===== config.mk =====
export PLATFORM = ihp-sg13g2
export DESIGN_NAME = interval_timer_ctrl
export DESIGN_NICKNAME = d
export VERILOG_FILES = /design/src/rtl/interval_timer_ctrl.sv
export SDC_FILE = /design/constraint.sdc
export NUM_CORES = 1
export LEC_CHECK = 0
export ABC_CLOCK_PERIOD_IN_PS = 1000
export BUFFER_PORTS_ARGS = -buffer_cell sg13g2_buf_1
export CORE_MARGIN = 22
export CORE_UTILIZATION = 45
export DETAILED_ROUTE_END_ITERATION = 6
export PLACE_DENSITY_LB_ADDON = 0.05
export SYNTH_ARGS = -nofsm -noshare
export SYNTH_HDL_FRONTEND = slang
export SYNTH_SLANG_ARGS = --single-unit

===== constraint.sdc =====
create_clock -name clk -period 1 [get_ports clk]
set_input_delay 0.05 -clock clk [delete_from_list [all_inputs] [get_ports clk]]
set_output_delay 0.05 -clock clk [all_outputs]
set_load 0.02 [all_outputs]

===== src/rtl/interval_timer_ctrl.sv =====
// Sequencing controller for an N-bit interval-timer counter.
// Handles config handshake, arm/run/pause/halt and period counting.
module interval_timer_ctrl #(
    parameter int N  = 4,
    parameter int PW = 8
) (
    input  logic          clk,
    input  logic          rst_n,
    input  logic          cfg_valid,
    output logic          cfg_ready,
    input  logic [N-1:0]  cfg_limit,
    input  logic          cfg_periodic,
    input  logic          start,
    input  logic          pause,
    input  logic          halt,
    output logic [N-1:0]  count,
    output logic          tick,
    output logic          busy,
    output logic          done,
    output logic [PW-1:0] periods
);

    typedef enum logic [2:0] {
        IDLE   = 3'd0,
        ARMED  = 3'd1,
        RUN    = 3'd2,
        PAUSED = 3'd3,
        DONE   = 3'd4
    } state_t;

    state_t        state_q, state_d;
    logic [N-1:0]  count_q, count_d;
    logic [N-1:0]  limit_q, limit_d;
    logic          periodic_q, periodic_d;
    logic          tick_q, tick_d;
    logic [PW-1:0] periods_q, periods_d;

    logic          cfg_xfer;
    logic          at_limit;
    logic          per_sat;
    logic [PW-1:0] periods_inc;

    assign cfg_ready   = (state_q == IDLE) || (state_q == DONE);
    assign busy        = (state_q == RUN) || (state_q == PAUSED);
    assign done        = (state_q == DONE);
    assign count       = count_q;
    assign tick        = tick_q;
    assign periods     = periods_q;

    assign cfg_xfer    = cfg_valid && cfg_ready;
    assign at_limit    = (count_q == limit_q);
    assign per_sat     = (periods_q == {PW{1'b1}});
    assign periods_inc = per_sat ? periods_q : periods_q + PW'(1);

    always_ff @(posedge clk) begin
        if (!rst_n) begin
            state_q    <= IDLE;
            count_q    <= '0;
            limit_q    <= '0;
            periodic_q <= 1'b0;
            tick_q     <= 1'b0;
            periods_q  <= '0;
        end else begin
            state_q    <= state_d;
            count_q    <= count_d;
            limit_q    <= limit_d;
            periodic_q <= periodic_d;
            tick_q     <= tick_d;
            periods_q  <= periods_d;
        end
    end

    // tick defaults low so it can only be a single-cycle pulse
    always_comb begin
        state_d    = state_q;
        count_d    = count_q;
        limit_d    = limit_q;
        periodic_d = periodic_q;
        tick_d     = 1'b0;
        periods_d  = periods_q;
        if (halt) begin
            state_d = IDLE;
            count_d = '0;
        end else if (cfg_xfer) begin
            state_d    = ARMED;
            count_d    = '0;
            limit_d    = cfg_limit;
            periodic_d = cfg_periodic;
            periods_d  = '0;
        end else begin
            unique case (state_q)
                IDLE: begin
                end
                ARMED: begin
                    if (start) state_d = RUN;
                end
                RUN: begin
                    if (pause) begin
                        state_d = PAUSED;
                    end else if (at_limit) begin
                        tick_d    = 1'b1;
                        periods_d = periods_inc;
                        if (periodic_q) count_d = '0;
                        else            state_d = DONE;
                    end else begin
                        count_d = count_q + N'(1);
                    end
                end
                PAUSED: begin
                    if (start) state_d = RUN;
                end
                DONE: begin
                    if (start) begin
                        state_d = RUN;
                        count_d = '0;
                    end
                end
                default: begin
                    state_d = IDLE;
                    count_d = '0;
                end
            endcase
        end
    end

endmodule


Yosys cells after proc, flatten, opt, wreduce, memory -nomap -nowiden
Index checks and enable logic that the tools add are counted.
{ "totals": {"in_bits": 11, "reg_bits": 21, "out_inout_bits": 16, "word_cells": 65} }
{ "classes": {"eq_ne": 18, "bitwise_logic": 5, "add_sub_neg": 2, "reduce_logical": 16, "n_mux": 17} }
{ "op_table": {"columns": ["op", "count"], "rows": [
  ["$mux W8", 5],
  ["$mux W4", 4],
  ["$mux W3", 4],
  ["$pmux W4 S3", 1],
  ["$reduce_and A4 Y1", 3],
  ["$ne A3 B3 Y1 const B", 3],
  ["$pmux W3 S3", 1],
  ["$reduce_or A3 Y1", 3],
  ["$add A8 B1 Y8 const B", 1],
  ["$eq A8 B8 Y1 const B", 1],
  ["$ne A2 B2 Y1 const B", 4],
  ["$ne A4 B4 Y1 const B", 2],
  ["$eq A3 B2 Y1 const B", 2],
  ["$not A1 Y1", 5],
  ["$reduce_and A5 Y1", 1],
  ["$reduce_or A5 Y1", 1],
  ["$add A4 B1 Y4 const B", 1],
  ["$eq A4 B4 Y1", 1],
  ["$ne A2 B1 Y1 const B", 2],
  ["$reduce_bool A2 Y1", 2],
  ["$eq A3 B1 Y1 const B", 1],
  ["$eq A3 B3 Y1 const B", 1],
  ["$logic_not A3 Y1", 1],
  ["$ne A3 B1 Y1 const B", 1],
  ["other kinds (5)", 7]
]} }

Logic depth before layout (Yosys ltp)
Gate-level depths: netlist of run 1.
{ "logic_depth": {"word_depth": 6, "ltp_mapped": 7, "mapped_depth_nobuf": 6} }

Worst setup path before layout of run 1
Ideal clock, no wire load.
{ "synth_timing": {"path_type": "register to register", "from": "register periods_q[0] (netlist: periods[0])", "to": "register periods_q[0] (netlist: periods[0])", "setup_time_ns": 0.118, "setup_slack_ns": -0.167, "arrival_time_ns": 1.049, "path_stages_with_launch": 8, "period_less_slack_ns": 1.167, "required_ns": 0.882, "n_path_buf": 2, "path_cell_list": "dfrbpq_1 -> and3_1 -> buf_2 -> nand4_1 -> nand4_1 -> buf_4 -> nor2b_2 -> a21o_1"} }
{ "synth_via": {"elab_chain_cells": 6} }
{ "synth_lines": {"columns": ["element", "line", "source"], "rows": [
  ["start, declared", "36", "logic [PW-1:0] periods_q, periods_d;"],
  ["start signal, assigned", "69", "periods_q <= periods_d;"],
  ["$add A8 B1 Y8", "53", "assign periods_inc = per_sat ? periods_q : periods_q + PW'(1);"],
  ["$mux W8", "53", null],
  ["$mux W8", "100", "end else if (at_limit) begin"],
  ["$mux W8", "98", "if (pause) begin"],
  ["$mux W8", "91", "unique case (state_q)"],
  ["$mux W8", "84", "end else if (cfg_xfer) begin"]
]} }
Parallel ways exist; a longest one is shown, timed or not. The select of a mux whose other input is x is not followed.
A chain may end at the register's enable or synchronous reset.

Worst setup path after layout of run 1
{ "layout_timing": {"from": "register limit_q[0]", "to": "register count_q[2] (netlist: count[2])"} }
{ "layout_via": {"elab_chain_cells": 4} }
{ "layout_lines": {"columns": ["element", "line", "source"], "rows": [
  ["start, declared", "33", "logic [N-1:0] limit_q, limit_d;"],
  ["start signal, assigned", "66", "limit_q <= limit_d;"],
  ["$eq A4 B4 Y1 (*)", "51", "assign at_limit = (count_q == limit_q);"],
  ["$mux W4", "100", null],
  ["$mux W4", "98", null],
  ["$pmux W4 S3", "91", null],
  ["end signal, assigned", "65", "count_q <= count_d;"],
  ["end, declared", "32", "logic [N-1:0] count_q, count_d;"]
]} }
Mark *: on every way between the ends. The rest lies on a longest branch, timed or not. The select of a mux whose other input is x is not followed.

==> metrics, run 1 <==
status complete, but fails checks; failing checks setup timing; largest fanout on the critical path 2; Finish-stage setup viols 19; Clock transition at path regs 0.05 ns; Final TNS setup -1.80 ns; share of cells above drive strength 1 between 10% and 20%; cts hold-fix bufs 0; WL final 5.10 mm; CTS sink cnt 21; wl on Metal2 2.89 mm; Skew-Pair Late Insertion Delay 0.20 ns; max-fanout violation count 0; reg2reg setup slack -0.17 ns; P&R area growth vs syn 39.1%; CP Capture Type flip-flop; post-synth top area share 44.3%; I/O pin total 27; Cells after Synth 143; actual slew at the worst max-slew pin roughly 0.18 ns; Die X about 120 um; Setup WS pre-CTS -0.178 ns; remaining routing DRC violations 0; CTS Buf Count 5; final setup margin -0.169 ns; initial drt markers between 90 and 100; fmax 855 MHz; Critical Path RT 1.08 ns; Total Die Area 13400 um^2; Tcrit/Tclk final 117%; maximum vdd ir drop 6770 uV; Worst Path Arrival 1.25 ns; HPWL after detailed placement 4.10 mm; IO buf count 26; # Taps 0; Starting Density 47.7%; routed wl Metal4 141 um; antenna violations before repair 0; first-pass GRT wire length 8.34 mm; type of the worst min-delay path in -> reg; # rows 18; CTS H-Tree Depth 2; sw power between 0.2 and 0.3 mW; CP Launch Type flip-flop; GRT Total Usage 5.47%; number of diodes 0; Setup CP Type reg -> reg; DR pass1 iterations 4; Pwr per Cell Area 527 nW/um^2; Tmin final 1.17 ns; vias 1367; Int Pwr between 1 and 1.5 mW; top cells by area, synth dfrbpq_1 (44%), a21o_1 (5.5%), mux2_1 (3.9%), a221oi_1 (3.8%), xnor2_1 (3.8%); GPL Wtd Cong 0.517; Nets 260; RSZ-0062 raised after global routing yes; core area about 5000 um^2; cell taking the most area after synthesis dfrbpq_1; commonest non-fill, non-tap cell in the layout buf_1; Mapped Area between 2000 and 2500 um^2; most frequent cells in the layout buf_1 (70), tiehi (21), inv_1 (12); Max-Slew Margin vs Limit 92.8%; Clock Skew 0.00597 ns; synthesized area per cell between 15 and 20 um^2; grt ovf 0; CTS root buf buf_4; DR WL Metal3 2.07 mm; post-synthesis register bit count 21; Lkg Pwr 113 nW; vias in the first global route 1358; maxcap violations 0; vias per cell 5.47; Die H 116 um; post-synthesis sequential area ratio 44.3%; CTS tree done; endpoints failing hold 0; switch share 17.2%; clock tree buffer depth 2; Synth Flop Type dfrbpq_1; Synth Warn # 1; Comb pwr share 8.5%; pin count of the biggest net entering global routing 8; post-synth cell types 32; Detail Route Antenna Nets 0; clock power share 23.6%; routed len/inst just over 20 um; Flop pwr share 67.9%; Final Max Slew Viols 0
## final timing paths
check	endpoint	startpoint	cells after the start
setup / recovery	count[2]$_SDFFE_PP0P_	limit_q[0]$_SDFFE_PN0P_	6
hold / removal	tick$_SDFF_PP0_	halt	2
setup reg to reg	count[2]$_SDFFE_PP0P_	limit_q[0]$_SDFFE_PN0P_	6
hold reg to reg	periods[7]$_SDFFE_PN0P_	periods[7]$_SDFFE_PN0P_	2
## worst max-delay path, stage by stage (launching register included)
cell	delay (ns)
dfrbpq_1	0.20
xnor2_1	0.11
nand4_1	0.19
a221oi_1	0.24
buf_1	0.13
xnor2_1	0.09
nor2b_1	0.10
## cell type report
class,instances,area [um^2]
Clock inverter,3,16.3
Multi-Input combinational cell,105,1210
Sequential cell,21,1050
Inverter,11,67.1
Clock buffer,5,72.6
Timing Repair Buffer,84,660
Tie cell,21,152
Fill cell,270,1640
## sequential cells by signal, summed over array words and instances, names as in the netlist
signal,cells
count,4
tick,1
state_q,3
periods,8
periodic_q,1
limit_q,4
## Yosys cell counts (all sizes together) (6+ instances only)
library cell / instances
a221oi: 6
nand3b: 6
nor2: 6
nand2: 8
a21oi: 8
a21o: 10
inv: 11
and2: 6
dfrbpq: 21
o21ai: 8
xnor2: 6
## cells by family after synthesis
logic type,synth area share [%]
simple gates,25.4
compound gates,16.4
flops,44.3
buf+inv,4.61
xor+xnor,5.00
mux,3.91
other cells,0.313
## stage by stage
stage | hold slack, ns | power [mW] | instance area (um^2) | std cells | utilization, %
final | 0.0298 | 1.70 | 3230 | 250 | 66.3
after global routing | 0.0273 | 1.76 | 3230 | 250 | 66.3
after CTS | 0.0154 | 1.70 | 3160 | 245 | 65.0
after detailed placement | 0.230 | 1.30 | 2970 | 229 | 61.1
after global placement | 0.229 | 1.30 | 2970 | 229 | 61.1
after floorplan | 0.111 | 1.24 | 2480 | 163 | -
## power by group through the flow
| stage | clock (mW) | sequential [mW] | combinational [mW] |
|---|---|---|---|
| after floorplan | 0 | 1.17 | 0.0738 |
| after global placement | 0 | 1.17 | 0.127 |
| after detailed placement | 0 | 1.17 | 0.129 |
| after CTS | 0.414 | 1.15 | 0.135 |
| after global routing | 0.452 | 1.15 | 0.158 |
| final | 0.402 | 1.16 | 0.144 |
## timing repair
action / 4_1_cts / 5_1_grt
endpoints found under the setup margin: 20 / 21
resized for setup: 10 / 9
pin swaps: 22 / 20
gates cloned: 0 / 0
setup buffers: 9 / 5
## layer usage
metal	vias up	share of wire (%)	track usage, %
Metal3	34	41	7.92
Metal1	726	-	-
Metal5	-	0	0
Metal4	0	2.8	0
Metal2	607	57	14.9
Note: power is estimated with default switching activity, not from simulation.
==> run 2, diff against run 1 <==
- ABC_AREA: not set -> 1
- ABC_CLOCK_PERIOD_IN_PS: 1000 -> not set
==> metrics, run 2 <==
Final TNS setup -0.311 ns; synthesized area per cell around 14 um^2; remaining routing DRC violations 0; GPL Wtd Cong between 0.4 and 0.5; share of cells above drive strength 1 17.6%; maximum vdd ir drop 4810 uV; fmax around 960 MHz; Synth Flop Type dfrbpq_1; IO buf count 26; first-pass GRT wire length ~7.2 mm; cell taking the most area after synthesis dfrbpq_1; HPWL after detailed placement 3.62 mm; Detail Route Antenna Nets 0; endpoints failing hold 0; Starting Density 46.5%; final setup margin -0.0454 ns; top post-synthesis cells by count nand2_1 (30), dfrbpq_1 (21), inv_1 (20); Placed Instance Area about 2800 um^2; P&R area growth vs syn 33.6%; GRT Total Usage 5.05%; failing checks setup timing; Total Die Area 13000 um^2; CTS Buf Count 5; initial drt markers just over 40; # rows 18; vias about 1200; Final Util a little over 60%; CP Launch Type flip-flop; Tcrit/Tclk final 105%; max FFs per register 8; Tmin final between 1 and 1.5 ns; Max-Slew Margin vs Limit a little over nine tenths; # Taps 0; Finish-stage setup viols 12; post-synthesis sequential area ratio 46.4%; Critical Path RT 1.06 ns; type of the worst min-delay path in -> reg; Synth Warn # 1; grt ovf 0; core area approximately 4800 um^2; cts hold-fix bufs 0; CTS root buf buf_4; most frequent cells in the layout buf_1 (54), nand2_1 (27), inv_1 (22); cell area after layout between 2000 and 3000 um^2; actual slew at the worst max-slew pin 0.157 ns; post-synthesis register bit count 21; pin count of the biggest net entering global routing 9; Final Max Slew Viols 0; CTS sink cnt 21; Pwr per Cell Area ~580 nW/um^2; post-synth top area share a little under half; I/O pin total 27; WL final 4.54 mm; Lkg Pwr 122 nW; Cells after Synth 162; largest fanout on the critical path 3; status complete, but fails checks; clock tree buffer depth 2; top cells by area, synth dfrbpq_1 (46%), nand2_1 (9.8%), a21oi_1 (7.0%), nand3_1 (5.7%), inv_1 (4.9%); vias per cell 4.99; RSZ-0062 raised after global routing yes; Die H about 110 um; antenna violations before repair 0; maxcap violations 0; number of diodes 0; Worst Path Arrival 1.11 ns; DR pass1 iterations 4; commonest non-fill, non-tap cell in the layout buf_1; Nets between 200 and 300; CP Capture Type flip-flop; Mapped Area roughly 2200 um^2; Clock transition at path regs about 0.05 ns; CTS tree done; top-count cell post-synth nand2_1; CTS H-Tree Depth 2; vias in the first global route 1261; max-fanout violation count 0; Skew-Pair Late Insertion Delay 0.19 ns; Setup CP Type reg -> reg; Die X 114 um; Clock Skew ~0.0076 ns; routed len/inst 18.2 um; post-synth cell types 22; Pwr Total around 1.7 mW
## run 2: cell count changes after synthesis, moves of 4 or more
cell / previous run / this run
nand2_1: 8 / 30
nand2_2: 0 / 7
mux2_1: 5 / 0
a21oi_1: 8 / 17
a21o_1: 10 / 1
or3_1: 5 / 0
nand3_1: 5 / 14
a221oi_1: 6 / 0
nand3b_1: 6 / 0
inv_1: 10 / 20
nor2_1: 6 / 15
and2_1: 6 / 2
nor3_1: 2 / 6
## run 2: stage by stage
| stage | setup slack, ns | std cells | hold WS [ns] |
|---|---|---|---|
| floorplan | -0.117 | 182 | 0.148 |
| global route | -0.146 | 250 | 0.0675 |
| finish | -0.0454 | 250 | 0.0616 |
| detailed placement | -0.0634 | 237 | 0.259 |
| CTS | -0.0514 | 247 | 0.0572 |
| global placement | -0.0550 | 237 | 0.249 |
## run 2: final timing paths
path / from / depth (start not counted) / slack [ns] / endpoint
worst min-delay path: cfg_periodic / 3 / 0.06 / periodic_q$_SDFFE_PN0P_
worst min register to register: periodic_q$_SDFFE_PN0P_ / 2 / 0.30 / periodic_q$_SDFFE_PN0P_
worst max register to register: periods[1]$_SDFFE_PN0P_ / 9 / -0.05 / periods[6]$_SDFFE_PN0P_
worst max-delay path: periods[1]$_SDFFE_PN0P_ / 9 / -0.05 / periods[6]$_SDFFE_PN0P_
## run 2: cell families (layout without fill, tap and decap cells)
family | count (synthesis) | in the layout | share of synthesized area [%]
compound gates | 26 | 26 | 10.8
other cells | 1 | 21 | 0.327
simple gates | 84 | 84 | 31.9
xor+xnor | 7 | 7 | 4.58
flops | 21 | 21 | 46.4
buf+inv | 23 | 91 | 5.97
## run 2: layout make-up
class                   count  area [um^2]
fillers                   273         1810
clock buffers               5         72.6
multi-input cells         117         1090
flip-flops and latches     21         1040
repair buffers             62          470
tie cells                  21          152
clock inverters             3         16.3
inverters                  21          118
## run 2: repair_timing
action                                  CTS  global route
setup buffers                             2             5
pin swaps                                 8             1
resized for setup                         5             8
endpoints found under the setup margin   12            18
cloned                                    0             0
## run 2: per-layer routing
layer | routed length [um] | up-vias | track usage [%]
Metal1 | - | 691 | -
Metal2 | 2470 | 527 | 13.0
Metal3 | 1990 | 29 | 7.89
Metal4 | 87 | 0 | 0
Metal5 | 0 | - | 0
## run 2: worst max-delay path, cell delays in order, from the launching register on
cell and delay (ns):
dfrbpq_2 0.19, nand3_1 0.12, nor3_2 0.11, buf_2 0.11, nand2_1 0.06, inv_1 0.06
nor2_1 0.04, nor3_1 0.09, nand2_1 0.07, a21oi_1 0.08
## run 2: power breakdown
part	internal, mW	total [mW]	switching, mW
clock network	0.194	0.399	0.205
registers	1.16	1.17	0.00844
logic	0.0554	0.146	0.0908
